Note: the PDK is modified. The flow below ran on IHP SG13G2 with a modified .lib file, in which the cells' delays, pin capacitances and power were randomly rescaled. The results are therefore not those of the original IHP SG13G2. The other PDK files (.lef, .gds, wire RC) are unchanged.

**src/rtl/alu_instr_sequencer_pkg.sv**
```systemverilog
// Shared types and constants for the hardwired ALU instruction sequencer:
// FSM states, opcode encodings, alu_op bit positions and the control word.
package alu_seq_pkg;

    localparam int OPC_W   = 5;
    localparam int ALU_OPS = 13;

    typedef enum logic [3:0] {
        S_IDLE, S_T0, S_T1, S_T2, S_T3, S_T4, S_T5, S_T6, S_HALT
    } state_t;

    localparam logic [OPC_W-1:0] OPC_ADD  = 5'b00011;
    localparam logic [OPC_W-1:0] OPC_SUB  = 5'b00100;
    localparam logic [OPC_W-1:0] OPC_AND  = 5'b00101;
    localparam logic [OPC_W-1:0] OPC_OR   = 5'b00110;
    localparam logic [OPC_W-1:0] OPC_SHR  = 5'b00111;
    localparam logic [OPC_W-1:0] OPC_SHRA = 5'b01000;
    localparam logic [OPC_W-1:0] OPC_SHL  = 5'b01001;
    localparam logic [OPC_W-1:0] OPC_ROR  = 5'b01010;
    localparam logic [OPC_W-1:0] OPC_ROL  = 5'b01011;
    localparam logic [OPC_W-1:0] OPC_MUL  = 5'b01111;
    localparam logic [OPC_W-1:0] OPC_DIV  = 5'b10000;
    localparam logic [OPC_W-1:0] OPC_NEG  = 5'b10001;
    localparam logic [OPC_W-1:0] OPC_NOT  = 5'b10010;

    localparam int OP_ADD  = 0;
    localparam int OP_SUB  = 1;
    localparam int OP_SHR  = 2;
    localparam int OP_SHRA = 3;
    localparam int OP_SHL  = 4;
    localparam int OP_ROR  = 5;
    localparam int OP_ROL  = 6;
    localparam int OP_AND  = 7;
    localparam int OP_OR   = 8;
    localparam int OP_MUL  = 9;
    localparam int OP_DIV  = 10;
    localparam int OP_NEG  = 11;
    localparam int OP_NOT  = 12;

    // Opcode that selects each alu_op bit, listed in alu_op bit order.
    localparam logic [OPC_W-1:0] OPC_BY_OP [ALU_OPS] = '{
        OPC_ADD, OPC_SUB, OPC_SHR, OPC_SHRA, OPC_SHL, OPC_ROR, OPC_ROL,
        OPC_AND, OPC_OR, OPC_MUL, OPC_DIV, OPC_NEG, OPC_NOT
    };

    typedef struct packed {
        logic pc_out;
        logic mar_in;
        logic inc_pc;
        logic pc_in;
        logic read;
        logic mdr_in;
        logic mdr_out;
        logic ir_in;
        logic y_in;
        logic z_in;
        logic zlow_out;
        logic zhigh_out;
        logic hi_in;
        logic lo_in;
        logic gra;
        logic grb;
        logic grc;
        logic r_in;
        logic r_out;
        logic run;
        logic [ALU_OPS-1:0] alu_op;
    } ctrl_t;

endpackage

```
**src/rtl/alu_instr_sequencer_if.sv**
```systemverilog
// Control bus between the sequencer (master) and the phase-1 datapath (slave).
interface alu_instr_sequencer_if;
    import alu_seq_pkg::*;

    logic                Start;
    logic                Stop;
    logic [31:0]         IR;
    logic                Mem_ready;
    logic                PCout, MARin, IncPC, PCin, Read, MDRin, MDRout, IRin;
    logic                Yin, Zin, Zlowout, Zhighout, HIin, LOin;
    logic                Gra, Grb, Grc, Rin, Rout;
    logic [ALU_OPS-1:0]  alu_op;
    logic                Run;
    logic                Illegal;

    modport master (
        input  Start, Stop, IR, Mem_ready,
        output PCout, MARin, IncPC, PCin, Read, MDRin, MDRout, IRin,
        output Yin, Zin, Zlowout, Zhighout, HIin, LOin,
        output Gra, Grb, Grc, Rin, Rout, alu_op, Run, Illegal
    );

    modport slave (
        output Start, Stop, IR, Mem_ready,
        input  PCout, MARin, IncPC, PCin, Read, MDRin, MDRout, IRin,
        input  Yin, Zin, Zlowout, Zhighout, HIin, LOin,
        input  Gra, Grb, Grc, Rin, Rout, alu_op, Run, Illegal
    );

endinterface

```
**src/rtl/alu_instr_sequencer_decoder.sv**
```systemverilog
// Combinational opcode decode: one-hot alu_op plus unary / mul-div / illegal class.
module alu_op_decoder
    import alu_seq_pkg::*;
(
    input  logic [OPC_W-1:0]   opcode,
    output logic [ALU_OPS-1:0] alu_op,
    output logic               is_unary,
    output logic               is_muldiv,
    output logic               illegal
);

    for (genvar gi = 0; gi < ALU_OPS; gi++) begin : g_match
        assign alu_op[gi] = (opcode == OPC_BY_OP[gi]);
    end

    assign is_unary  = alu_op[OP_NEG] | alu_op[OP_NOT];
    assign is_muldiv = alu_op[OP_MUL] | alu_op[OP_DIV];
    assign illegal   = ~|alu_op;

endmodule

```
**src/rtl/alu_instr_sequencer.sv**
```systemverilog
// Moore control FSM stepping fetch (T0-T2) and ALU execute (T3-T6) for each opcode.
// Build option CTRL_MEM_WAIT_EN: T1 waits for Mem_ready before advancing.
module alu_instr_sequencer
    import alu_seq_pkg::*;
(
    input  logic                  Clock,
    input  logic                  Clear,
    alu_instr_sequencer_if.master bus
);

    state_t             state_q, state_d;
    logic               stop_q, stop_d;
    logic               illegal_q, illegal_d;
    logic [OPC_W-1:0]   opc_q, opc_d;
    ctrl_t              ctrl_q, ctrl_d;

    logic [ALU_OPS-1:0] dec_alu_op;
    logic               dec_unary, dec_muldiv, dec_illegal;

    // Decode the opcode that will be current after this edge, so the
    // registered outputs for the next state already reflect it.
    alu_op_decoder u_dec (
        .opcode    (opc_d),
        .alu_op    (dec_alu_op),
        .is_unary  (dec_unary),
        .is_muldiv (dec_muldiv),
        .illegal   (dec_illegal)
    );

    state_t end_state;
    assign end_state = (stop_q || bus.Stop) ? S_HALT : S_T0;

    always_comb begin
        state_d   = state_q;
        stop_d    = stop_q | bus.Stop;
        illegal_d = illegal_q;
        opc_d     = opc_q;
        case (state_q)
            S_IDLE: if (bus.Start) state_d = S_T0;
            S_T0:   state_d = S_T1;
`ifdef CTRL_MEM_WAIT_EN
            S_T1:   if (bus.Mem_ready) state_d = S_T2;
`else
            S_T1:   state_d = S_T2;
`endif
            S_T2: begin
                state_d = S_T3;
                opc_d   = bus.IR[31:27];
            end
            S_T3: begin
                if (dec_illegal) begin
                    state_d   = S_HALT;
                    illegal_d = 1'b1;
                end else begin
                    state_d = S_T4;
                end
            end
            S_T4:   state_d = dec_unary ? end_state : S_T5;
            S_T5:   state_d = dec_muldiv ? S_T6 : end_state;
            S_T6:   state_d = end_state;
            S_HALT: state_d = S_HALT;
            default: state_d = S_IDLE;
        endcase
        if (state_d == S_HALT) stop_d = 1'b0;
    end

    always_comb begin
        ctrl_d     = '0;
        ctrl_d.run = (state_d != S_IDLE) && (state_d != S_HALT);
        case (state_d)
            S_T0: begin
                ctrl_d.pc_out = 1'b1;
                ctrl_d.mar_in = 1'b1;
                ctrl_d.inc_pc = 1'b1;
                ctrl_d.z_in   = 1'b1;
            end
            S_T1: begin
                ctrl_d.zlow_out = 1'b1;
                ctrl_d.pc_in    = 1'b1;
                ctrl_d.read     = 1'b1;
                ctrl_d.mdr_in   = 1'b1;
            end
            S_T2: begin
                ctrl_d.mdr_out = 1'b1;
                ctrl_d.ir_in   = 1'b1;
            end
            S_T3: begin
                // An undefined opcode idles here for one cycle before HALT.
                if (!dec_illegal) begin
                    ctrl_d.grb   = 1'b1;
                    ctrl_d.r_out = 1'b1;
                    if (dec_unary) begin
                        ctrl_d.alu_op = dec_alu_op;
                        ctrl_d.z_in   = 1'b1;
                    end else begin
                        ctrl_d.y_in = 1'b1;
                    end
                end
            end
            S_T4: begin
                if (dec_unary) begin
                    ctrl_d.zlow_out = 1'b1;
                    ctrl_d.gra      = 1'b1;
                    ctrl_d.r_in     = 1'b1;
                end else begin
                    ctrl_d.grc    = 1'b1;
                    ctrl_d.r_out  = 1'b1;
                    ctrl_d.alu_op = dec_alu_op;
                    ctrl_d.z_in   = 1'b1;
                end
            end
            S_T5: begin
                ctrl_d.zlow_out = 1'b1;
                if (dec_muldiv) begin
                    ctrl_d.lo_in = 1'b1;
                end else begin
                    ctrl_d.gra  = 1'b1;
                    ctrl_d.r_in = 1'b1;
                end
            end
            S_T6: begin
                ctrl_d.zhigh_out = 1'b1;
                ctrl_d.hi_in     = 1'b1;
            end
            default: ;
        endcase
    end

    always_ff @(posedge Clock or posedge Clear) begin
        if (Clear) begin
            state_q   <= S_IDLE;
            stop_q    <= 1'b0;
            illegal_q <= 1'b0;
            opc_q     <= '0;
            ctrl_q    <= '0;
        end else begin
            state_q   <= state_d;
            stop_q    <= stop_d;
            illegal_q <= illegal_d;
            opc_q     <= opc_d;
            ctrl_q    <= ctrl_d;
        end
    end

    assign bus.PCout    = ctrl_q.pc_out;
    assign bus.MARin    = ctrl_q.mar_in;
    assign bus.IncPC    = ctrl_q.inc_pc;
    assign bus.PCin     = ctrl_q.pc_in;
    assign bus.Read     = ctrl_q.read;
    assign bus.MDRin    = ctrl_q.mdr_in;
    assign bus.MDRout   = ctrl_q.mdr_out;
    assign bus.IRin     = ctrl_q.ir_in;
    assign bus.Yin      = ctrl_q.y_in;
    assign bus.Zin      = ctrl_q.z_in;
    assign bus.Zlowout  = ctrl_q.zlow_out;
    assign bus.Zhighout = ctrl_q.zhigh_out;
    assign bus.HIin     = ctrl_q.hi_in;
    assign bus.LOin     = ctrl_q.lo_in;
    assign bus.Gra      = ctrl_q.gra;
    assign bus.Grb      = ctrl_q.grb;
    assign bus.Grc      = ctrl_q.grc;
    assign bus.Rin      = ctrl_q.r_in;
    assign bus.Rout     = ctrl_q.r_out;
    assign bus.alu_op   = ctrl_q.alu_op;
    assign bus.Run      = ctrl_q.run;
    assign bus.Illegal  = illegal_q;

endmodule

```
**src/flat_wrapper.sv**
```systemverilog
// flat-port wrapper written by rule: the top's interface ports become plain ports
module alu_instr_sequencer_flat import alu_seq_pkg::*;
  (Clock, Clear, bus_Start, bus_Stop, bus_IR, bus_Mem_ready, bus_PCout, bus_MARin, bus_IncPC, bus_PCin, bus_Read, bus_MDRin, bus_MDRout, bus_IRin, bus_Yin, bus_Zin, bus_Zlowout, bus_Zhighout, bus_HIin, bus_LOin, bus_Gra, bus_Grb, bus_Grc, bus_Rin, bus_Rout, bus_alu_op, bus_Run, bus_Illegal);
  alu_instr_sequencer_if bus_i ();
  input  logic Clock;
  input  logic Clear;
  input wire logic [$bits(bus_i.Start)-1:0] bus_Start;
  input wire logic [$bits(bus_i.Stop)-1:0] bus_Stop;
  input wire logic [$bits(bus_i.IR)-1:0] bus_IR;
  input wire logic [$bits(bus_i.Mem_ready)-1:0] bus_Mem_ready;
  output wire logic [$bits(bus_i.PCout)-1:0] bus_PCout;
  output wire logic [$bits(bus_i.MARin)-1:0] bus_MARin;
  output wire logic [$bits(bus_i.IncPC)-1:0] bus_IncPC;
  output wire logic [$bits(bus_i.PCin)-1:0] bus_PCin;
  output wire logic [$bits(bus_i.Read)-1:0] bus_Read;
  output wire logic [$bits(bus_i.MDRin)-1:0] bus_MDRin;
  output wire logic [$bits(bus_i.MDRout)-1:0] bus_MDRout;
  output wire logic [$bits(bus_i.IRin)-1:0] bus_IRin;
  output wire logic [$bits(bus_i.Yin)-1:0] bus_Yin;
  output wire logic [$bits(bus_i.Zin)-1:0] bus_Zin;
  output wire logic [$bits(bus_i.Zlowout)-1:0] bus_Zlowout;
  output wire logic [$bits(bus_i.Zhighout)-1:0] bus_Zhighout;
  output wire logic [$bits(bus_i.HIin)-1:0] bus_HIin;
  output wire logic [$bits(bus_i.LOin)-1:0] bus_LOin;
  output wire logic [$bits(bus_i.Gra)-1:0] bus_Gra;
  output wire logic [$bits(bus_i.Grb)-1:0] bus_Grb;
  output wire logic [$bits(bus_i.Grc)-1:0] bus_Grc;
  output wire logic [$bits(bus_i.Rin)-1:0] bus_Rin;
  output wire logic [$bits(bus_i.Rout)-1:0] bus_Rout;
  output wire logic [$bits(bus_i.alu_op)-1:0] bus_alu_op;
  output wire logic [$bits(bus_i.Run)-1:0] bus_Run;
  output wire logic [$bits(bus_i.Illegal)-1:0] bus_Illegal;
  assign bus_i.Start = bus_Start;
  assign bus_i.Stop = bus_Stop;
  assign bus_i.IR = bus_IR;
  assign bus_i.Mem_ready = bus_Mem_ready;
  assign bus_PCout = bus_i.PCout;
  assign bus_MARin = bus_i.MARin;
  assign bus_IncPC = bus_i.IncPC;
  assign bus_PCin = bus_i.PCin;
  assign bus_Read = bus_i.Read;
  assign bus_MDRin = bus_i.MDRin;
  assign bus_MDRout = bus_i.MDRout;
  assign bus_IRin = bus_i.IRin;
  assign bus_Yin = bus_i.Yin;
  assign bus_Zin = bus_i.Zin;
  assign bus_Zlowout = bus_i.Zlowout;
  assign bus_Zhighout = bus_i.Zhighout;
  assign bus_HIin = bus_i.HIin;
  assign bus_LOin = bus_i.LOin;
  assign bus_Gra = bus_i.Gra;
  assign bus_Grb = bus_i.Grb;
  assign bus_Grc = bus_i.Grc;
  assign bus_Rin = bus_i.Rin;
  assign bus_Rout = bus_i.Rout;
  assign bus_alu_op = bus_i.alu_op;
  assign bus_Run = bus_i.Run;
  assign bus_Illegal = bus_i.Illegal;
  alu_instr_sequencer u_core (.Clock(Clock), .Clear(Clear), .bus(bus_i));
endmodule
```
**config.mk**
```make
export PLATFORM = ihp-sg13g2
export DESIGN_NAME = alu_instr_sequencer_flat
export DESIGN_NICKNAME = d
export VERILOG_FILES = /design/src/rtl/alu_instr_sequencer_pkg.sv /design/src/rtl/alu_instr_sequencer_if.sv /design/src/rtl/alu_instr_sequencer_decoder.sv /design/src/rtl/alu_instr_sequencer.sv /design/src/flat_wrapper.sv
export SDC_FILE = /design/constraint.sdc
export NUM_CORES = 1
export LEC_CHECK = 0
export BUFFER_PORTS_ARGS = -buffer_cell sg13g2_buf_2
export CORE_UTILIZATION = 53
export CTS_CLUSTER_DIAMETER = 40
export CTS_CLUSTER_SIZE = 8
export DETAILED_ROUTE_END_ITERATION = 8
export LIB_FILES = /design/modified/sg13g2_stdcell_typ_1p20V_25C.lib
export PLACE_DENSITY = 0.93
export REMOVE_ABC_BUFFERS = 1
export SYNTH_ARGS = -nofsm -noshare
export SYNTH_HDL_FRONTEND = slang
export SYNTH_HIERARCHICAL = 1
export SYNTH_SLANG_ARGS = --single-unit
```
**constraint.sdc**
```tcl
create_clock -name Clock -period 4.9 [get_ports Clock]
set_input_delay 1.225 -clock Clock [delete_from_list [all_inputs] [get_ports Clock]]
set_output_delay 1.225 -clock Clock [all_outputs]
set_load 0.005 [all_outputs]
```
**ihp-sg13g2_excerpts/config.mk**
```make
# From ihp-sg13g2/config.mk (excerpt)
# The design's config.mk overrides what is set with ?=.
export DONT_USE_CELLS += \
sg13g2_lgcp_1 \
sg13g2_sighold \
sg13g2_slgcp_1 \
sg13g2_dfrbp_2
export CORE_MARGIN ?= 17.5
export PLACE_DENSITY ?= 0.65
export MIN_ROUTING_LAYER    ?= Metal2
export MAX_ROUTING_LAYER    ?= Metal5
```
**ihp-sg13g2_excerpts/tech.lef**
```lef
# From ihp-sg13g2/lef/sg13g2_tech.lef (excerpt)
LAYER Metal2
  TYPE ROUTING ;
  DIRECTION VERTICAL ;
  PITCH 0.48 ;
  WIDTH 0.20 ;
END Metal2
LAYER Metal3
  TYPE ROUTING ;
  DIRECTION HORIZONTAL ;
  PITCH 0.42 ;
  WIDTH 0.20 ;
END Metal3
LAYER Metal4
  TYPE ROUTING ;
  DIRECTION VERTICAL ;
  PITCH 0.48 ;
  WIDTH 0.20 ;
END Metal4
LAYER Metal5
  TYPE ROUTING ;
  DIRECTION HORIZONTAL ;
  PITCH 0.42 ;
  WIDTH 0.20 ;
END Metal5
# From ihp-sg13g2/lef/sg13g2_stdcell.lef (excerpt)
SITE CoreSite
  CLASS CORE ;
  SIZE 0.48 BY 3.78 ;
END CoreSite
```
**ihp-sg13g2_excerpts/setRC.tcl**
```tcl
# From ihp-sg13g2/setRC.tcl (excerpt)
# Resistance in kohm and capacitance in pF, per um of wire. Final timing uses extracted values instead.
set_layer_rc -layer Metal2 -resistance 2.53519E-03 -capacitance 1.69121E-04
set_layer_rc -layer Metal3 -resistance 1.54329E-03 -capacitance 1.82832E-04
set_layer_rc -layer Metal4 -resistance 6.31424E-04 -capacitance 1.66454E-04
set_layer_rc -layer Metal5 -resistance 6.84051E-04 -capacitance 8.57431E-05
set_wire_rc -signal -resistance 2.07259E-03 -capacitance 1.73072E-04
set_wire_rc -clock -resistance 2.48603E-03 -capacitance 1.44812E-04
```
**ihp-sg13g2_excerpts/modified/cells.lib**
```liberty
/* modified .lib: these are not the original PDK's values */
/* An excerpt, not the whole library; the values are the modified ones that the flow read. Cells:
   for some kinds of gate, the type with the most instances after synthesis of the first run. Some
   cells of the worst setup path after layout of the first run are included. Some of that path's
   arcs have their delay table, with only the index points near the path's slews and loads. Where
   several tables fit an arc's edges, the slowest sets its delay; tables that set no delay on this
   path are left out. The other tables are samples, cut to their first index points. Other cells,
   attributes and tables are omitted. */
/* /design/modified/sg13g2_stdcell_typ_1p20V_25C.lib (modified) */
library (sg13g2_stdcell_typ_1p20V_25C) {
  delay_model : table_lookup;
  capacitive_load_unit (1,pf);
  leakage_power_unit : "1pW";
  time_unit : "1ns";
  voltage_unit : "1V";
  nom_voltage : 1.2;
  power_lut_template (POWER_7x7ds1) {
    variable_1 : input_transition_time;
    variable_2 : total_output_net_capacitance;
  }
  lu_table_template (TIMING_DELAY_7x7ds1) {
    variable_1 : input_net_transition;
    variable_2 : total_output_net_capacitance;
  }
  power_lut_template (passive_POWER_7x1ds1) {
    variable_1 : input_transition_time;
  }
  cell (sg13g2_a21oi_1) {
    area : 9.072;
    cell_leakage_power : 119.056;
    pin (Y) {
      direction : "output";
      function : "!((A1*A2)+B1)";
    }
    pin (A1) {
      direction : "input";
      capacitance : 0.00271253;
      rise_capacitance : 0.00268733;
      fall_capacitance : 0.00273773;
    }
    pin (A2) {
      direction : "input";
      capacitance : 0.00274454;
      rise_capacitance : 0.00278624;
      fall_capacitance : 0.00270284;
    }
    pin (B1) {
      direction : "input";
      capacitance : 0.00259046;
      rise_capacitance : 0.00265392;
      fall_capacitance : 0.00252701;
    }
  }
  cell (sg13g2_a221oi_1) {
    area : 14.5152;
    pin (Y) {
      direction : "output";
      function : "!((A1*A2)+(B1*B2)+C1)";
      timing () {
        related_pin : "A2";
        timing_sense : negative_unate;
        timing_type : combinational;
        when : "(A1 * B1 * !B2 * !C1)";
        cell_rise (TIMING_DELAY_7x7ds1) {
          index_1 ("0.0186, 0.0966, 0.174");
          index_2 ("0.001, 0.0234");
          values ( \
            "0.12218, 0.327827", \
            "0.153355, 0.360297", \
            "0.174533, 0.384419" \
          );
        }
      }
    }
    pin (A1) {
      direction : "input";
      capacitance : 0.0026699;
      rise_capacitance : 0.00264712;
      fall_capacitance : 0.00269266;
    }
    pin (A2) {
      direction : "input";
      capacitance : 0.00270222;
      rise_capacitance : 0.00274568;
      fall_capacitance : 0.00265877;
    }
    pin (B1) {
      direction : "input";
      capacitance : 0.00263208;
      rise_capacitance : 0.00262459;
      fall_capacitance : 0.00263956;
    }
    pin (B2) {
      direction : "input";
      capacitance : 0.00271853;
      rise_capacitance : 0.00277672;
      fall_capacitance : 0.00266035;
    }
    pin (C1) {
      direction : "input";
      capacitance : 0.00257031;
      rise_capacitance : 0.00264003;
      fall_capacitance : 0.00250059;
    }
  }
  cell (sg13g2_and2_1) {
    area : 9.072;
    cell_leakage_power : 108.712;
    pin (X) {
      direction : "output";
      function : "(A*B)";
      timing () {
        related_pin : "A";
        timing_sense : positive_unate;
        timing_type : combinational;
        cell_rise (TIMING_DELAY_7x7ds1) {
          index_1 ("0.0186, 0.0966");
          index_2 ("0.001, 0.0234");
          values ( \
            "0.0669605, 0.136433", \
            "0.0994721, 0.169927" \
          );
        }
      }
      internal_power () {
        related_pin : "B";
        rise_power (POWER_7x7ds1) {
          index_1 ("0.0186, 0.0966, 0.174");
          index_2 ("0.001, 0.0234, 0.039");
          values ( \
            "0.00508562, 0.00534755, 0.00534908", \
            "0.00492517, 0.00515965, 0.00522234", \
            "0.00489594, 0.0050914, 0.00511402" \
          );
        }
      }
    }
    pin (A) {
      direction : "input";
      capacitance : 0.00205947;
      rise_capacitance : 0.00206094;
      fall_capacitance : 0.002058;
    }
    pin (B) {
      direction : "input";
      capacitance : 0.00205426;
      rise_capacitance : 0.0020975;
      fall_capacitance : 0.00201102;
    }
  }
  cell (sg13g2_buf_1) {
    area : 7.2576;
    cell_leakage_power : 124.658;
    pin (X) {
      direction : "output";
      function : "A";
    }
    pin (A) {
      direction : "input";
      capacitance : 0.00221812;
      rise_capacitance : 0.00224688;
      fall_capacitance : 0.00218937;
    }
  }
  cell (sg13g2_buf_2) {
    area : 9.072;
    pin (X) {
      direction : "output";
      function : "A";
      timing () {
        related_pin : "A";
        timing_sense : positive_unate;
        timing_type : combinational;
        cell_fall (TIMING_DELAY_7x7ds1) {
          index_1 ("0.0186, 0.0966");
          index_2 ("0.001, 0.0468, 0.078");
          values ( \
            "0.0500591, 0.100506, 0.129319", \
            "0.0798095, 0.131322, 0.160205" \
          );
        }
      }
    }
    pin (A) {
      direction : "input";
      capacitance : 0.00256687;
      rise_capacitance : 0.00260974;
      fall_capacitance : 0.00252401;
    }
  }
  cell (sg13g2_dfrbpq_1) {
    area : 48.9888;
    cell_leakage_power : 428.833;
    pin (Q) {
      direction : "output";
      function : "IQ";
      timing () {
        related_pin : "CLK";
        timing_sense : non_unate;
        timing_type : rising_edge;
        cell_rise (TIMING_DELAY_7x7ds1) {
          index_1 ("0.0186, 0.0966");
          index_2 ("0.001, 0.0234, 0.039");
          values ( \
            "0.151623, 0.214909, 0.256926", \
            "0.188067, 0.251911, 0.29404" \
          );
        }
      }
    }
    pin (CLK) {
      direction : "input";
      capacitance : 0.00254811;
      rise_capacitance : 0.0027318;
      fall_capacitance : 0.00233379;
      internal_power () {
        rise_power (passive_POWER_7x1ds1) {
          index_1 ("0.0186, 0.0966");
          values ( \
            "0.00729089, 0.00703593" \
          );
        }
      }
    }
    pin (D) {
      direction : "input";
      capacitance : 0.00130605;
      rise_capacitance : 0.00129677;
      fall_capacitance : 0.00131534;
    }
    pin (RESET_B) {
      direction : "input";
      capacitance : 0.00467973;
      rise_capacitance : 0.00468886;
      fall_capacitance : 0.00467211;
    }
    ff (IQ,IQN) {
      clear : "RESET_B'";
      clocked_on : "CLK";
      next_state : "D";
    }
  }
  cell (sg13g2_inv_1) {
    area : 5.4432;
    cell_leakage_power : 56.7029;
    pin (Y) {
      direction : "output";
      function : "!(A)";
    }
    pin (A) {
      direction : "input";
      capacitance : 0.00220794;
      rise_capacitance : 0.00224778;
      fall_capacitance : 0.0021681;
    }
  }
  cell (sg13g2_inv_2) {
    area : 7.2576;
    pin (Y) {
      direction : "output";
      function : "!(A)";
      timing () {
        related_pin : "A";
        timing_sense : negative_unate;
        timing_type : combinational;
        cell_rise (TIMING_DELAY_7x7ds1) {
          index_1 ("0.0186, 0.0966");
          index_2 ("0.001, 0.0468");
          values ( \
            "0.0159148, 0.0750289", \
            "0.0299605, 0.112777" \
          );
        }
      }
    }
    pin (A) {
      direction : "input";
      capacitance : 0.00436966;
      rise_capacitance : 0.00444783;
      fall_capacitance : 0.00429148;
    }
  }
  cell (sg13g2_mux2_1) {
    area : 18.144;
    cell_leakage_power : 219.242;
    pin (X) {
      direction : "output";
      function : "(!S*A0)+(S*A1)";
      timing () {
        related_pin : "A0";
        timing_sense : positive_unate;
        timing_type : combinational;
        cell_fall (TIMING_DELAY_7x7ds1) {
          index_1 ("0.0186, 0.0966");
          index_2 ("0.001, 0.0234");
          values ( \
            "0.100101, 0.176764", \
            "0.132646, 0.210433" \
          );
        }
      }
    }
    pin (A0) {
      direction : "input";
      capacitance : 0.00191858;
      rise_capacitance : 0.00194788;
      fall_capacitance : 0.00188928;
    }
    pin (A1) {
      direction : "input";
      capacitance : 0.00199038;
      rise_capacitance : 0.00201956;
      fall_capacitance : 0.0019612;
    }
    pin (S) {
      direction : "input";
      capacitance : 0.00348471;
      rise_capacitance : 0.00351665;
      fall_capacitance : 0.00345278;
    }
  }
  cell (sg13g2_nand2b_1) {
    area : 9.072;
    cell_leakage_power : 110.611;
    pin (Y) {
      direction : "output";
      function : "!(!A_N*B)";
    }
    pin (A_N) {
      direction : "input";
      capacitance : 0.00204038;
      rise_capacitance : 0.00206761;
      fall_capacitance : 0.00201316;
    }
    pin (B) {
      direction : "input";
      capacitance : 0.00275309;
      rise_capacitance : 0.00286078;
      fall_capacitance : 0.00264541;
    }
  }
  cell (sg13g2_nand3b_1) {
    area : 12.7008;
    pin (Y) {
      direction : "output";
      function : "!(!A_N*B*C)";
      timing () {
        related_pin : "B";
        timing_sense : negative_unate;
        timing_type : combinational;
        cell_fall (TIMING_DELAY_7x7ds1) {
          index_1 ("0.0186, 0.0966");
          index_2 ("0.001, 0.0234");
          values ( \
            "0.0477968, 0.163557", \
            "0.0688737, 0.192048" \
          );
        }
      }
    }
    pin (A_N) {
      direction : "input";
      capacitance : 0.00202253;
      rise_capacitance : 0.00204979;
      fall_capacitance : 0.00199526;
    }
    pin (B) {
      direction : "input";
      capacitance : 0.00270551;
      rise_capacitance : 0.0028017;
      fall_capacitance : 0.00260932;
    }
    pin (C) {
      direction : "input";
      capacitance : 0.00272075;
      rise_capacitance : 0.00283115;
      fall_capacitance : 0.00261036;
    }
  }
  cell (sg13g2_nor2_1) {
    area : 7.2576;
    cell_leakage_power : 45.6079;
    pin (Y) {
      direction : "output";
      function : "!(A+B)";
      timing () {
        related_pin : "A";
        timing_sense : negative_unate;
        timing_type : combinational;
        cell_rise (TIMING_DELAY_7x7ds1) {
          index_1 ("0.0186, 0.0966");
          index_2 ("0.001, 0.0234, 0.039");
          values ( \
            "0.04027, 0.166, 0.252188", \
            "0.0629862, 0.195878, 0.282356" \
          );
        }
      }
      internal_power () {
        related_pin : "B";
        rise_power (POWER_7x7ds1) {
          index_1 ("0.0186, 0.0966");
          index_2 ("0.001, 0.0234");
          values ( \
            "0.00191086, 0.00226826", \
            "0.0018395, 0.00205158" \
          );
        }
      }
    }
    pin (A) {
      direction : "input";
      capacitance : 0.00273661;
      rise_capacitance : 0.00271096;
      fall_capacitance : 0.00276226;
    }
    pin (B) {
      direction : "input";
      capacitance : 0.00262715;
      rise_capacitance : 0.00269349;
      fall_capacitance : 0.00256081;
    }
  }
  cell (sg13g2_o21ai_1) {
    area : 9.072;
    cell_leakage_power : 110.177;
    pin (Y) {
      direction : "output";
      function : "!((A1+A2)*B1)";
      timing () {
        related_pin : "A2";
        timing_sense : negative_unate;
        timing_type : combinational;
        cell_fall (TIMING_DELAY_7x7ds1) {
          index_1 ("0.0966, 0.174, 0.3294");
          index_2 ("0.001, 0.0234");
          values ( \
            "0.0550577, 0.148492", \
            "0.0662387, 0.173934", \
            "0.0794656, 0.214904" \
          );
        }
      }
    }
    pin (A1) {
      direction : "input";
      capacitance : 0.00333783;
      rise_capacitance : 0.00342954;
      fall_capacitance : 0.00324613;
    }
    pin (A2) {
      direction : "input";
      capacitance : 0.00330719;
      rise_capacitance : 0.00349226;
      fall_capacitance : 0.00312212;
    }
    pin (B1) {
      direction : "input";
      capacitance : 0.00317753;
      rise_capacitance : 0.00326662;
      fall_capacitance : 0.00308844;
    }
  }
  cell (sg13g2_or2_1) {
    area : 9.072;
    cell_leakage_power : 103.406;
    pin (X) {
      direction : "output";
      function : "(A+B)";
      timing () {
        related_pin : "A";
        timing_sense : positive_unate;
        timing_type : combinational;
        cell_rise (TIMING_DELAY_7x7ds1) {
          index_1 ("0.0186, 0.0966, 0.174");
          index_2 ("0.001, 0.0234");
          values ( \
            "0.0400204, 0.0868621", \
            "0.0664066, 0.11362", \
            "0.0834229, 0.131253" \
          );
        }
      }
    }
    pin (A) {
      direction : "input";
      capacitance : 0.00202437;
      rise_capacitance : 0.00201663;
      fall_capacitance : 0.00203212;
    }
    pin (B) {
      direction : "input";
      capacitance : 0.00188364;
      rise_capacitance : 0.00192615;
      fall_capacitance : 0.00184112;
    }
  }
}
```
The following results are with the modified .lib, not the original.
Use of the excerpt's cells after synthesis of the first run
Instances and area: dfrbpq_1 (number 37, total area 1812.6 µm²); nor2_1 (number 22, total area 159.7 µm²); and2_1 (number 15, total area 136.1 µm²); buf_1 (number 10, total area 72.6 µm²); nand2b_1 (number 8, total area 72.6 µm²); o21ai_1 (number 8, total area 72.6 µm²); mux2_1 (number 6, total area 108.9 µm²); inv_1 (number 6, total area 32.7 µm²); a21oi_1 (number 4, total area 36.3 µm²); or2_1 (number 3, total area 27.2 µm²); a221oi_1 (number 2, total area 29.0 µm²); nand3b_1 (number 2, total area 25.4 µm²); buf_2 (number 1, total area 9.1 µm²); inv_2 (number 1, total area 7.3 µm²); other types (15) (number 37, total area 411.8 µm²); all cells (number 162, total area 3013.6 µm²).

Worst setup path after layout of the first run, arc by arc
Loads are pin plus wire capacitance. Wire resistance can move a delay away from a plain table lookup.

Kind: input port to flip-flop. Input arrival: 1.2250 ns.

Arc by arc: buf_2 (arc A -> X, edge in and out fall -> fall, wire delay to the input 0.0001 ns, input slew 0.0002 ns, output load 0.0058 pF, arc delay 0.0482 ns); mux2_1 (arc A0 -> X, edge in and out fall -> fall, wire delay to the input 0.0001 ns, input slew 0.0177 ns, output load 0.0179 pF, arc delay 0.1573 ns); inv_2 (arc A -> Y, edge in and out fall -> rise, wire delay to the input 0.0003 ns, input slew 0.0814 ns, output load 0.0213 pF, arc delay 0.0617 ns); nand3b_1 (arc B -> Y, edge in and out rise -> fall, wire delay to the input 0.0002 ns, input slew 0.0531 ns, output load 0.0188 pF, arc delay 0.1517 ns); a21oi_1 (arc B1 -> Y, edge in and out fall -> rise, wire delay to the input 0.0001 ns, input slew 0.1537 ns, output load 0.0297 pF, arc delay 0.2828 ns); o21ai_1 (arc A2 -> Y, edge in and out rise -> fall, wire delay to the input 0.0005 ns, input slew 0.2780 ns, output load 0.0098 pF, arc delay 0.1247 ns); a21oi_1 (arc A2 -> Y, edge in and out fall -> rise, wire delay to the input 0.0000 ns, input slew 0.0846 ns, output load 0.0050 pF, arc delay 0.1063 ns); o21ai_1 (arc B1 -> Y, edge in and out rise -> fall, wire delay to the input 0.0001 ns, input slew 0.0795 ns, output load 0.0143 pF, arc delay 0.0982 ns); a221oi_1 (arc A2 -> Y, edge in and out fall -> rise, wire delay to the input 0.0003 ns, input slew 0.0906 ns, output load 0.0063 pF, arc delay 0.2002 ns); or2_1 (arc A -> X, edge in and out rise -> rise, wire delay to the input 0.0001 ns, input slew 0.1496 ns, output load 0.0026 pF, arc delay 0.0815 ns).

Arrival: 2.5394 ns. Data required time: 4.9600 ns. Slack: 2.4206 ns.

The following results are with the modified .lib, not the original.
==> flow_summary.rst, run 1 <==
.. list-table::
   :header-rows: 1

   * - Metric
     - Value
   * - Total number of nets in the final design
     - ~250
   * - DRC Markers
     - 0
   * - Final RePlAce weighted congestion
     - 0.4723
   * - Post-layout utilization of the core
     - 0.6501
   * - Number of cells upsized or downsized after cts
     - 0
   * - Area fraction of the dominant cell type after synthesis
     - 0.6015
   * - Tot GR Track Use
     - 0.05701
   * - Global-route wire length before repair
     - roughly 7600 um
   * - Transition at the pin with the smallest max-transition slack
     - approximately 0.28 ns
   * - Unrepaired setup endpoints after global routing
     - false
   * - Number of input and output port buffers inserted
     - between 40 and 50
   * - End of the worst register-to-register path
     - u_core/bus.Zin
   * - Max capacitance violation total
     - 0
   * - Cell accounting for the most synthesized area
     - sg13g2_dfrbpq_1
   * - Post-synth top flop
     - sg13g2_dfrbpq_1
   * - Startpoint type of the worst setup path
     - primary input
   * - Total power consumption of the routed design
     - about 740 uW
   * - Die width
     - between 100 and 150 um
   * - Static leakage
     - between 100 and 150 nW
   * - Worst setup path class
     - in -> reg
   * - Crit path max fanout
     - 8
   * - Routed wire length
     - 4779 um
   * - Effective utilization at floorplan
     - 0.5604
   * - Synth top cells by count
     - 37 x sg13g2_dfrbpq_1, 22 x sg13g2_nor2_1, 15 x sg13g2_and2_1
   * - Maximum clock insertion buffer count
     - 2
   * - # clock sinks
     - 37
   * - Count of fill cells added during filler insertion
     - between 200 and 300
   * - Fmax
     - between 400 and 500 MHz
   * - Post-Syn Area
     - around 3000 um2
   * - Number of DRC markers in iteration 0
     - 79
   * - Period minus WS final
     - around 2.5 ns
   * - Number of hold violations in the final report
     - 0
   * - WP data required
     - between 4 and 5 ns
   * - Worst min-delay path class
     - reg -> reg
   * - Depth of the worst register-to-register path
     - 10
   * - Count of unique library cells instantiated by Yosys
     - 29
   * - Post-synthesis to final-layout area growth
     - 16.01%
   * - Most used standard cell by instance count after synthesis
     - sg13g2_dfrbpq_1
   * - CTS root buf
     - sg13g2_buf_4
   * - Count of buffers added by post-CTS timing repair for setup
     - 0
   * - Core Footprint
     - between 5000 and 6000 um2
   * - Run status
     - finished clean
   * - TAP cells
     - 0
   * - Hold bufs inserted after CTS
     - 0
   * - Peak supply drop
     - roughly 2000 uV
   * - Post-placement setup slack
     - roughly 2.3 ns
   * - Endpoint type of the worst setup path
     - flip-flop
   * - Initial antenna violation count
     - 0
   * - Slew Viols, Final
     - 0
   * - Setup tns final
     - 0 ns
   * - Share of post-route cells with drive strength above 1
     - 0.2864
   * - Relative max-transition margin
     - 0.8891
   * - Area contributors post-synth
     - sg13g2_dfrbpq_1 60%, sg13g2_nor2_1 5.3%, sg13g2_and2_1 4.5%, sg13g2_mux2_1 3.6%, sg13g2_buf_1 2.4%
   * - Flip-flop and latch count after synthesis
     - 37
   * - Timing endpoint of the critical path
     - u_core/bus.Zin
   * - Clock-pin slew on the worst setup and hold paths
     - about 0.030 ns
   * - Number of flip-flops in the largest register
     - 13
   * - I/O pin count
     - between 70 and 80
   * - Pins over their fanout limit
     - 0
   * - Iteration count of the initial detailed-routing pass
     - 4
   * - Flop2flop setup slack
     - roughly 3.0 ns
   * - Detailed Place HPWL
     - 3720 um
   * - Post-Synthesis Mean Instance Area
     - about 19 um2
   * - Total congestion overflow after global routing
     - 0
   * - Share of synthesized area occupied by flip-flops and latches
     - 0.6015
   * - Vias per Instance
     - 5.681
   * - Via count of the first global-routing pass
     - about 1200
   * - Diode insertion count for antenna repair
     - 0
   * - Worst setup slack after layout
     - 2.421 ns
   * - Worst clock skew on the final layout
     - 0.004031 ns
   * - Final Cycle Share
     - 0.5060
   * - CTS Buf Count
     - 9
   * - Synthesized instance count
     - between 150 and 200
   * - Routed vias
     - approximately 1200
   * - DR WL/cell
     - around 22 um
   * - Worst setup path startpoint
     - bus_IR[30]
   * - Cell Pwr Density
     - 211.7 nW/um2
   * - Depth of the CTS H-tree
     - 3
   * - Antenna Violating Nets Remaining
     - 0
   * - Skew-Pair Late Insertion Delay
     - roughly 0.17 ns
   * - HP Start
     - u_core/bus.Illegal
   * - Area of the die
     - around 12000 um2
   * - Number of synthesis warnings
     - 5
   * - TritonCTS clock tree
     - done
   * - Number of rows in the core area
     - 19
   * - Origin of the critical flop-to-flop path
     - u_core/state_q[0]
   * - Die Y-Extent
     - roughly 110 um
   * - Endpoint arrival time on the critical path
     - between 2 and 3 ns
   * - Endpoints failing setup
     - 0
   * - Pin count of the biggest net entering global routing
     - 9
-- layout make-up --
cell class,count,area [um2],area share
clock buffer,12,157.9,0.04515
sequential,37,1813,0.5184
multi-input combinational,105,1032,0.2953
timing repair buffer,52,453.6,0.1297
inverter,7,39.92,0.01142
-- placed cells by master, fill, tap and decap left out --
cell type / instances
sg13g2_buf_2: 45
sg13g2_dfrbpq_1: 37
sg13g2_nor2_1: 22
sg13g2_and2_1: 15
sg13g2_buf_1: 10
sg13g2_buf_4: 9
sg13g2_o21ai_1: 8
sg13g2_nand2b_1: 8
sg13g2_inv_1: 6
sg13g2_mux2_1: 6
sg13g2_nand2_1: 5
sg13g2_nor3_1: 5
sg13g2_nor2b_1: 5
sg13g2_a21oi_1: 4
sg13g2_nand3_1: 3
sg13g2_a22oi_1: 3
sg13g2_or2_1: 3
sg13g2_nand2b_2: 2
sg13g2_or3_1: 2
sg13g2_nand4_1: 2
sg13g2_a221oi_1: 2
sg13g2_nand3b_1: 2
sg13g2_nor4_1: 2
sg13g2_a21o_1: 2
sg13g2_nor3_2: 1
sg13g2_inv_2: 1
sg13g2_nor2b_2: 1
sg13g2_nand2_2: 1
sg13g2_or3_2: 1
-- routing by layer --
metal   track usage  routed length [um]
Metal3      0.07720                1851
Metal5            0                   0
Metal4            0                  67
Metal2       0.1623                2861
-- worst max-delay path: stages --
cell and delay, ns:
sg13g2_buf_2 0.05, sg13g2_mux2_1 0.16, sg13g2_inv_2 0.06, sg13g2_nand3b_1 0.15, sg13g2_a21oi_1 0.28, sg13g2_o21ai_1 0.12, sg13g2_a21oi_1 0.11, sg13g2_o21ai_1 0.10
sg13g2_a221oi_1 0.20, sg13g2_or2_1 0.08
-- logic make-up after synthesis --
family | count (synthesis) | share of synthesized area
flip-flops | 37 | 0.6015
AND/OR/NAND/NOR | 80 | 0.2414
AO/OA/AOI/OAI | 19 | 0.06499
buffers and inverters | 20 | 0.05599
multiplexers | 6 | 0.03612
-- worst min path at each step --
stage	slack, ns	endpoint	cells past startpoint
3_5_place_dp	0.28	u_core/bus.Illegal	1
2_1_floorplan	0.27	u_core/bus.Illegal	1
6_report	0.28	u_core/bus.Illegal	1
3_3_place_gp	0.27	u_core/bus.Illegal	1
5_1_grt	0.30	u_core/bus.Illegal	1
4_1_cts	0.29	u_core/bus.Illegal	1
-- per-stage QoR --
stage                     instances  hold WS (ns)  cell area (um2)
final                           213        0.2804             3496
after global routing            213        0.3006             3496
after CTS                       213        0.2896             3496
after detailed placement        201        0.2755             3339
after global placement          201        0.2717             3339
after floorplan                 149        0.2674             2885
-- power by group --
part / internal [mW] / switching, mW
clock network: 0.0434 / 0.0602
logic: 0.105 / 0.166
registers: 0.340 / 0.0254
total: 0.488 / 0.252
Note: power is estimated with default switching activity, not from simulation.
==> inputs of run 2 (changes only) <==
Settings changed: ABC_AREA from default to 1, CORE_UTILIZATION 53 to 45, PLACE_DENSITY 0.93 to 0.84.
Clock period 4.9 ns to 2.25 ns, I/O delays scaled along.
The following results are with the modified .lib, not the original.
==> run 2 against run 1 <==
Sequential share of layout area decreased by 2.1 points; critical endpoint is now u_core/bus.alu_op[1]; via count grew 1.3%; clock-buffer cell count stayed put; critical path type is now reg -> reg; largest power group unchanged; die area is 15% higher; critical path depth increased by 6.
==> flow_summary.rst, run 2 <==
.. list-table::
   :header-rows: 1

   * - Metric
     - Value
   * - CTS Buf Count
     - 9 (unchanged)
   * - I/O pin count
     - 71 (unchanged)
   * - Fmax
     - about 520 MHz
   * - Pins over their fanout limit
     - 0 (unchanged)
   * - Maximum clock insertion buffer count
     - 2 (unchanged)
   * - Depth of the CTS H-tree
     - 3 (unchanged)
   * - Most common cell after layout, fill and taps aside
     - sg13g2_buf_2 (unchanged)
   * - HP Start
     - u_core/bus.Illegal (unchanged)
   * - Endpoint type of the worst setup path
     - flip-flop (unchanged)
   * - Cell Pwr Density
     - 417.0 nW/um2 (was 211.7 nW/um2)
   * - Post-Syn Area
     - 3126 um2 (was 3014 um2)
   * - Crit path max fanout
     - 8 (unchanged)
   * - Clock-pin slew on the worst setup and hold paths
     - 0.03 ns (about the same)
   * - Post-synthesis to final-layout area growth
     - 16.48% (was 16.01%)
   * - Worst setup path startpoint
     - u_core/state_q[2] (was bus_IR[30])
   * - Area of the die
     - 14010 um2 (was 12190 um2)
   * - Pin count of the biggest net entering global routing
     - 9 (unchanged)
   * - Hold bufs inserted after CTS
     - 0 (unchanged)
   * - Effective utilization at floorplan
     - 0.4743 (was 0.5604)
   * - Origin of the critical flop-to-flop path
     - u_core/state_q[2] (was u_core/state_q[0])
   * - Die width
     - 118.4 um (was 110.4 um)
   * - Transition at the pin with the smallest max-transition slack
     - 0.2792 ns (was 0.2780 ns)
   * - Final RePlAce weighted congestion
     - 0.5016 (was 0.4723)
   * - Worst min-delay path class
     - reg -> reg (unchanged)
   * - Final Cycle Share
     - 0.8591
   * - Routed wire length
     - 4723 um (was 4779 um)
   * - Share of synthesized area occupied by flip-flops and latches
     - 0.5798 (was 0.6015)
   * - Post-Synthesis Mean Instance Area
     - 16.37 um2 (was 18.60 um2)
   * - Number of hold violations in the final report
     - 0 (unchanged)
   * - Routed vias
     - 1226 (was 1210)
   * - Amount of wire on Metal4 after detailed routing
     - 120 um (was 67 um)
   * - Endpoint arrival time on the critical path
     - 2.00 ns (was 2.54 ns)
   * - Count of fill cells added during filler insertion
     - 370 (was 258)
   * - DRC Markers
     - 0 (unchanged)
   * - Area of combinational cells with multiple inputs
     - 976.1 um2 (was 1032 um2)
   * - Worst setup path class
     - reg -> reg (was in -> reg)
   * - Count of buffers added by post-CTS timing repair for setup
     - 0 (unchanged)
   * - Max capacitance violation total
     - 0 (unchanged)
   * - Run status
     - finished clean (unchanged)
   * - Die Y-Extent
     - 118.4 um (was 110.4 um)
   * - Routed wire length on Metal3
     - 1988 um (was 1851 um)
   * - Number of rows in the core area
     - 21 (was 19)
   * - Area contributors post-synth
     - sg13g2_dfrbpq_1 58%, sg13g2_nand2_1 6.5%, sg13g2_nand2_2 5.9%, sg13g2_nor2_1 4.6%, sg13g2_inv_1 4.2% (was sg13g2_dfrbpq_1 60%, sg13g2_nor2_1 5.3%, sg13g2_and2_1 4.5%, sg13g2_mux2_1 3.6%, sg13g2_buf_1 2.4%)
   * - Total congestion overflow after global routing
     - 0 (unchanged)
   * - WP data required
     - 2.31 ns (was 4.96 ns)
   * - Synthesized instance count
     - 191 (was 162)
   * - Number of flip-flops in the largest register
     - 13 (unchanged)
   * - Global-route wire length before repair
     - 7480 um (was 7581 um)
   * - TAP cells
     - 0 (unchanged)
   * - Tot GR Track Use
     - 0.04862 (was 0.05701)
   * - Count of unique library cells instantiated by Yosys
     - 21 (was 29)
   * - Share of post-route cells with drive strength above 1
     - 0.3975 (was 0.2864)
   * - Post-synth top flop
     - sg13g2_dfrbpq_1 (unchanged)
   * - Flip-flop and latch count after synthesis
     - 37 (unchanged)
   * - CTS root buf
     - sg13g2_buf_4 (unchanged)
   * - Startpoint type of the worst setup path
     - flip-flop (was primary input)
   * - Detailed Place HPWL
     - 3690 um (was 3720 um)
   * - Initial antenna violation count
     - 0 (unchanged)
   * - Number of input and output port buffers inserted
     - 42 (unchanged)
   * - Endpoints failing setup
     - 0 (unchanged)
   * - Most used standard cell by instance count after synthesis
     - sg13g2_dfrbpq_1 (unchanged)
   * - Peak supply drop
     - 4490 uV (was 2042 uV)
   * - Relative max-transition margin
     - 0.8887 (was 0.8891)
   * - Slew Viols, Final
     - 0 (unchanged)
   * - # clock sinks
     - 37 (unchanged)
   * - Post-route Metal2 wirelength
     - 2614 um (was 2861 um)
   * - Leading cell types in the layout, fill and taps excluded
     - 46 x sg13g2_buf_2, 37 x sg13g2_dfrbpq_1, 28 x sg13g2_nand2_1 (was 45 x sg13g2_buf_2, 37 x sg13g2_dfrbpq_1, 22 x sg13g2_nor2_1)
   * - Setup tns final
     - 0 ns (unchanged)
   * - Diode insertion count for antenna repair
     - 0 (unchanged)
   * - Number of DRC markers in iteration 0
     - 55 (was 79)
   * - Synth top cells by count
     - 37 x sg13g2_dfrbpq_1, 28 x sg13g2_nand2_1, 24 x sg13g2_inv_1 (was 37 x sg13g2_dfrbpq_1, 22 x sg13g2_nor2_1, 15 x sg13g2_and2_1)
   * - TritonCTS clock tree
     - done (unchanged)
   * - Area fraction of the dominant cell type after synthesis
     - 0.5798 (was 0.6015)
   * - Worst slack on hold paths
     - 0.2594 ns (was 0.2804 ns)
   * - Post-route standard cell area excluding fillers
     - 3642 um2 (was 3496 um2)
   * - Static leakage
     - 164.6 nW (was 113.8 nW)
   * - Via count of the first global-routing pass
     - 1262 (was 1202)
   * - Number of cells upsized or downsized after cts
     - 0 (unchanged)
   * - Cell accounting for the most synthesized area
     - sg13g2_dfrbpq_1 (unchanged)
   * - Footprint of the flip-flops and latches
     - 1813 um2 (unchanged)
   * - Unrepaired setup endpoints after global routing
     - false (unchanged)
   * - Number of synthesis warnings
     - 5 (unchanged)
   * - Iteration count of the initial detailed-routing pass
     - 4 (unchanged)
   * - Vias per Instance
     - 5.025 (was 5.681)
   * - Antenna Violating Nets Remaining
     - 0 (unchanged)
   * - Period minus WS final
     - 1.933 ns
   * - DR WL/cell
     - 19.36 um (was 22.44 um)
   * - Total cell area at the placement stage
     - 3484 um2 (was 3339 um2)
   * - Worst clock skew on the final layout
     - 0.002594 ns (was 0.004031 ns)
   * - Core Footprint
     - 6592 um2 (was 5378 um2)
   * - Total number of nets in the final design
     - 280 (was 249)
   * - Skew-Pair Late Insertion Delay
     - 0.17 ns (about the same)
run 2: cell count changes after synthesis, sizes merged, moves of 3 or more:
cell,delta
inv,+32
and2,-15
nand2,+39
a22oi,-3
nor3,-4
or3,-3
buf,-4
nand3,+7
nor2,+5
nor2b,-4
o21ai,-5
run 2: power breakdown:
part	total (mW)	internal [mW]	switching [mW]
clock	0.227	0.0945	0.132
combinational	0.522	0.178	0.344
sequential	0.769	0.730	0.0394
total	1.52	1.00	0.516
run 2: through the flow:
step           total power [mW]  std cells    util  setup WS (ns)
3_3_place_gp              1.285        232  0.5285         0.3398
5_1_grt                   1.640        244  0.5524        0.07090
3_5_place_dp              1.301        232  0.5285         0.2900
2_1_floorplan             1.128        182       -         0.5915
4_1_cts                   1.538        244  0.5524         0.2758
6_report                  1.519        244  0.5524         0.3170
run 2: final cells by class:
class,instances,area share
multi-input combinational,106,0.2681
inverter,39,0.06976
sequential,37,0.4978
clock buffer,12,0.04335
timing repair buffer,50,0.1211
run 2: layer usage:
layer,global-route usage,share of wire
Metal5,0,0
Metal4,0.002371,0.025
Metal3,0.06965,0.42
Metal2,0.1304,0.55
run 2: worst max-delay path: stages, from the launching register on:
cell             delay, ns
sg13g2_dfrbpq_1       0.19
sg13g2_nor2_2         0.09
sg13g2_nand3_1        0.25
sg13g2_mux2_1         0.28
sg13g2_nor2_2         0.10
sg13g2_nand2_2        0.06
sg13g2_a21oi_2        0.14
sg13g2_nor2_1         0.07
sg13g2_nand2_1        0.03
sg13g2_nor2b_1        0.04
sg13g2_inv_1          0.03
sg13g2_nand3_1        0.13
sg13g2_nor2_2         0.08
sg13g2_nand2b_2       0.13
sg13g2_buf_2          0.13
sg13g2_nand2_1        0.06
sg13g2_inv_1          0.03
run 2: final timing paths:
kind | cells past startpoint | to | slack, ns
max in group asynchronous | 4 | u_core/bus.Illegal | 1.26
setup reg to reg | 16 | u_core/bus.alu_op[1] | 0.32
setup / recovery | 16 | u_core/bus.alu_op[1] | 0.32
min in group asynchronous | 2 | u_core/bus.Run | 0.61
hold / removal | 1 | u_core/bus.Illegal | 0.26
hold reg to reg | 1 | u_core/bus.Illegal | 0.26
run 2: cell families after synthesis:
family / after synthesis / synth area share
buffers and inverters: 48 / 0.1080
flip-flops: 37 / 0.5798
AND/OR/NAND/NOR: 95 / 0.2641
multiplexers: 5 / 0.02902
AO/OA/AOI/OAI: 6 / 0.01915
==> inputs of run 3 (changes only) <==
Settings changed: CORE_ASPECT_RATIO from default to 1.5.
The following results are with the modified .lib, not the original.
==> run 3 against run 2 <==
Register-to-register slack improved by 0.04 ns; sequential cell count unchanged; combinational power decreased by 4.4%; first-iteration DRC count increased by 35%; via count decreased by 3.0%; power decreased by 1.7%; die area increased by 0.86%; worst setup slack improved by 0.042 ns; clock skew increased by 0.0015 ns; fmax increased by 2.2%; non-clock buffer count unchanged; clock-buffer cell count unchanged; critical path type unchanged; critical endpoint unchanged; largest power group unchanged; highest routed layer unchanged.
==> flow_summary.rst, run 3 (synthesis gave the netlist of run 2 again) <==
.. list-table::
   :header-rows: 1

   * - Metric
     - Value
   * - Most common cell after layout, fill and taps aside
     - sg13g2_buf_2 (unchanged)
   * - Diode insertion count for antenna repair
     - 0 (unchanged)
   * - Max capacitance violation total
     - 0 (unchanged)
   * - Unrepaired setup endpoints after global routing
     - false (unchanged)
   * - Startpoint type of the worst setup path
     - flip-flop (unchanged)
   * - Initial antenna violation count
     - 0 (unchanged)
   * - Origin of the critical flop-to-flop path
     - u_core/state_q[2] (unchanged)
   * - Transition at the pin with the smallest max-transition slack
     - 0.2098 ns (was 0.2792 ns)
   * - WP data required
     - 2.31 ns (about the same)
   * - Area of the die
     - 14130 um2 (was 14010 um2)
   * - Routed wire length
     - 4298 um (was 4723 um)
   * - Hold bufs inserted after CTS
     - 0 (unchanged)
   * - Total number of nets in the final design
     - 280 (unchanged)
   * - Total congestion overflow after global routing
     - 0 (unchanged)
   * - Setup tns final
     - 0 ns (unchanged)
   * - Final Cycle Share
     - 0.8404 (was 0.8591)
   * - Tot GR Track Use
     - 0.04590 (was 0.04862)
   * - Core Footprint
     - 6652 um2 (was 6592 um2)
   * - Post-synthesis to final-layout area growth
     - 16.48% (unchanged)
   * - Routed vias
     - 1189 (was 1226)
   * - HP Start
     - u_core/bus.Illegal (unchanged)
   * - Depth of the CTS H-tree
     - 3 (unchanged)
   * - Slew Viols, Final
     - 0 (unchanged)
   * - Pins over their fanout limit
     - 0 (unchanged)
   * - Sequential share of power
     - 0.515 (was 0.507)
   * - I/O pin count
     - 71 (unchanged)
   * - Relative max-transition margin
     - 0.9163 (was 0.8887)
   * - Effective utilization at floorplan
     - 0.4700 (was 0.4743)
   * - Global-route wire length before repair
     - 6861 um (was 7480 um)
   * - Die width
     - 103.1 um (was 118.4 um)
   * - # clock sinks
     - 37 (unchanged)
   * - Iteration count of the initial detailed-routing pass
     - 4 (unchanged)
   * - CTS Buf Count
     - 9 (unchanged)
   * - Number of rows in the core area
     - 26 (was 21)
   * - Static leakage
     - 167.7 nW (was 164.6 nW)
   * - Slowest cell on the critical path
     - sg13g2_mux2_1 (unchanged)
   * - Run status
     - finished clean (unchanged)
   * - Depth of the worst register-to-register path
     - 16 (unchanged)
   * - CTS root buf
     - sg13g2_buf_4 (unchanged)
   * - Final RePlAce weighted congestion
     - 0.4540 (was 0.5016)
   * - Die Y-Extent
     - 137.1 um (was 118.4 um)
   * - Maximum clock insertion buffer count
     - 2 (unchanged)
   * - Worst clock skew on the final layout
     - 0.004140 ns (was 0.002594 ns)
   * - Period minus WS final
     - 1.891 ns (was 1.933 ns)
   * - Switch share
     - 0.3307 (was 0.3396)
   * - TritonCTS clock tree
     - done (unchanged)
   * - End of the worst register-to-register path
     - u_core/bus.alu_op[1] (unchanged)
   * - Share of total power in combinational logic
     - 0.335 (was 0.344)
   * - Via count of the first global-routing pass
     - 1160 (was 1262)
   * - Endpoints failing setup
     - 0 (unchanged)
   * - Total net switching power
     - 493.5 uW (was 515.8 uW)
   * - Number of hold violations in the final report
     - 0 (unchanged)
   * - Peak supply drop
     - 2731 uV (was 4490 uV)
   * - Skew-Pair Late Insertion Delay
     - 0.17 ns (about the same)
   * - TAP cells
     - 0 (unchanged)
   * - Cells traversed along the worst timing path
     - nor2_2, nand3_1, mux2_1, nor2_2, nand2_2, a21oi_2, nor2_1, nand2_1, nor2b_1, inv_1, nand3_1, nor2_2, nand2b_2, buf_2, nand2_1, inv_1 (unchanged)
   * - Flop2flop setup slack
     - 0.36 ns (was 0.32 ns)
   * - Number of DRC markers in iteration 0
     - 74 (was 55)
   * - Detailed Place HPWL
     - 3499 um (was 3690 um)
   * - Cell Pwr Density
     - 409.8 nW/um2 (was 417.0 nW/um2)
   * - Endpoint arrival time on the critical path
     - 1.95 ns (was 2.00 ns)
   * - DRC Markers
     - 0 (unchanged)
   * - Delay contributed by the slowest stage of the critical path
     - 0.26 ns (was 0.28 ns)
   * - Clock share of power
     - 0.151 (was 0.150)
   * - Vias per Instance
     - 4.873 (was 5.025)
   * - Clock-pin slew on the worst setup and hold paths
     - 0.03 ns (about the same)
   * - Antenna Violating Nets Remaining
     - 0 (unchanged)
   * - Number of cells upsized or downsized after cts
     - 0 (unchanged)
   * - Most common cell type on the critical path
     - sg13g2_nor2_2 (unchanged)
   * - Crit path max fanout
     - 8 (unchanged)
   * - Count of fill cells added during filler insertion
     - 372 (was 370)
   * - Worst setup path class
     - reg -> reg (unchanged)
   * - Worst min-delay path class
     - reg -> reg (unchanged)
   * - Worst Hold Path EP
     - u_core/bus.Illegal (unchanged)
   * - DR WL/cell
     - 17.61 um (was 19.36 um)
   * - Endpoint type of the worst setup path
     - flip-flop (unchanged)
   * - Total power consumption of the routed design
     - 1.492 mW (was 1.519 mW)
   * - Worst Hold Path Cells
     - 1 (unchanged)
   * - Count of buffers added by post-CTS timing repair for setup
     - 0 (unchanged)
   * - Int Power
     - 998.4 uW (was 1.003 mW)
   * - Number of flip-flops in the largest register
     - 13 (unchanged)
   * - Leading cell types in the layout, fill and taps excluded
     - 46 x sg13g2_buf_2, 37 x sg13g2_dfrbpq_1, 28 x sg13g2_nand2_1 (unchanged)
   * - Pin count of the biggest net entering global routing
     - 9 (unchanged)
   * - Fmax
     - 528.8 MHz (was 517.3 MHz)
   * - Number of input and output port buffers inserted
     - 42 (unchanged)
   * - Share of post-route cells with drive strength above 1
     - 0.3975 (unchanged)
## run 3: power by group through the flow
stage	combinational, mW	clock [mW]	sequential, mW
finish	0.499	0.225	0.768
global route	0.574	0.265	0.777
CTS	0.509	0.237	0.769
detailed placement	0.505	0	0.772
global placement	0.494	0	0.771
floorplan	0.355	0	0.773
## run 3: worst max-delay path: cells and delay by family (launching register included)
family,cells,cell delay [ns]
and+or+nand+nor,11,1.02
muxes,1,0.26
DFF,1,0.19
buffers and inverters,3,0.18
AOI/OAI and AO/OA,1,0.14
## run 3: worst max path at each step
| stage | slack (ns) | startpoint | cells past startpoint | end |
|---|---|---|---|---|
| 6_report | 0.36 | u_core/state_q[2] | 16 | u_core/bus.alu_op[1] |
| 5_1_grt | 0.14 | u_core/state_q[2] | 16 | u_core/bus.alu_op[1] |
| 4_1_cts | 0.32 | u_core/state_q[2] | 16 | u_core/bus.alu_op[1] |
| 3_5_place_dp | 0.28 | bus_IR[29] | 15 | u_core/bus.alu_op[1] |
| 3_3_place_gp | 0.32 | bus_IR[29] | 15 | u_core/bus.alu_op[0] |
| 2_1_floorplan | 0.59 | bus_IR[29] | 13 | u_core/bus.alu_op[0] |
## run 3: routing by layer
layer	wire length (um)	GRT usage
Metal2	2561	0.1292
Metal3	1658	0.06271
Metal4	78	0
Metal5	0	0
## run 3: final cells by class
type	count	area (um2)	area share
inverter	39	254.0	0.06976
clock buffer	12	157.9	0.04335
multi-input combinational	106	976.1	0.2681
sequential	37	1813	0.4978
timing repair buffer	50	440.9	0.1211
## run 3: stage by stage
step | hold slack (ns) | std cells | worst slack, ns | util | cell area (um2)
3_3_place_gp | 0.2531 | 232 | 0.3180 | 0.5237 | 3484
2_1_floorplan | 0.2516 | 182 | 0.5915 | - | 3043
3_5_place_dp | 0.2581 | 232 | 0.2850 | 0.5237 | 3484
5_1_grt | 0.2686 | 244 | 0.1357 | 0.5475 | 3642
4_1_cts | 0.2630 | 244 | 0.3221 | 0.5475 | 3642
6_report | 0.2623 | 244 | 0.3590 | 0.5475 | 3642
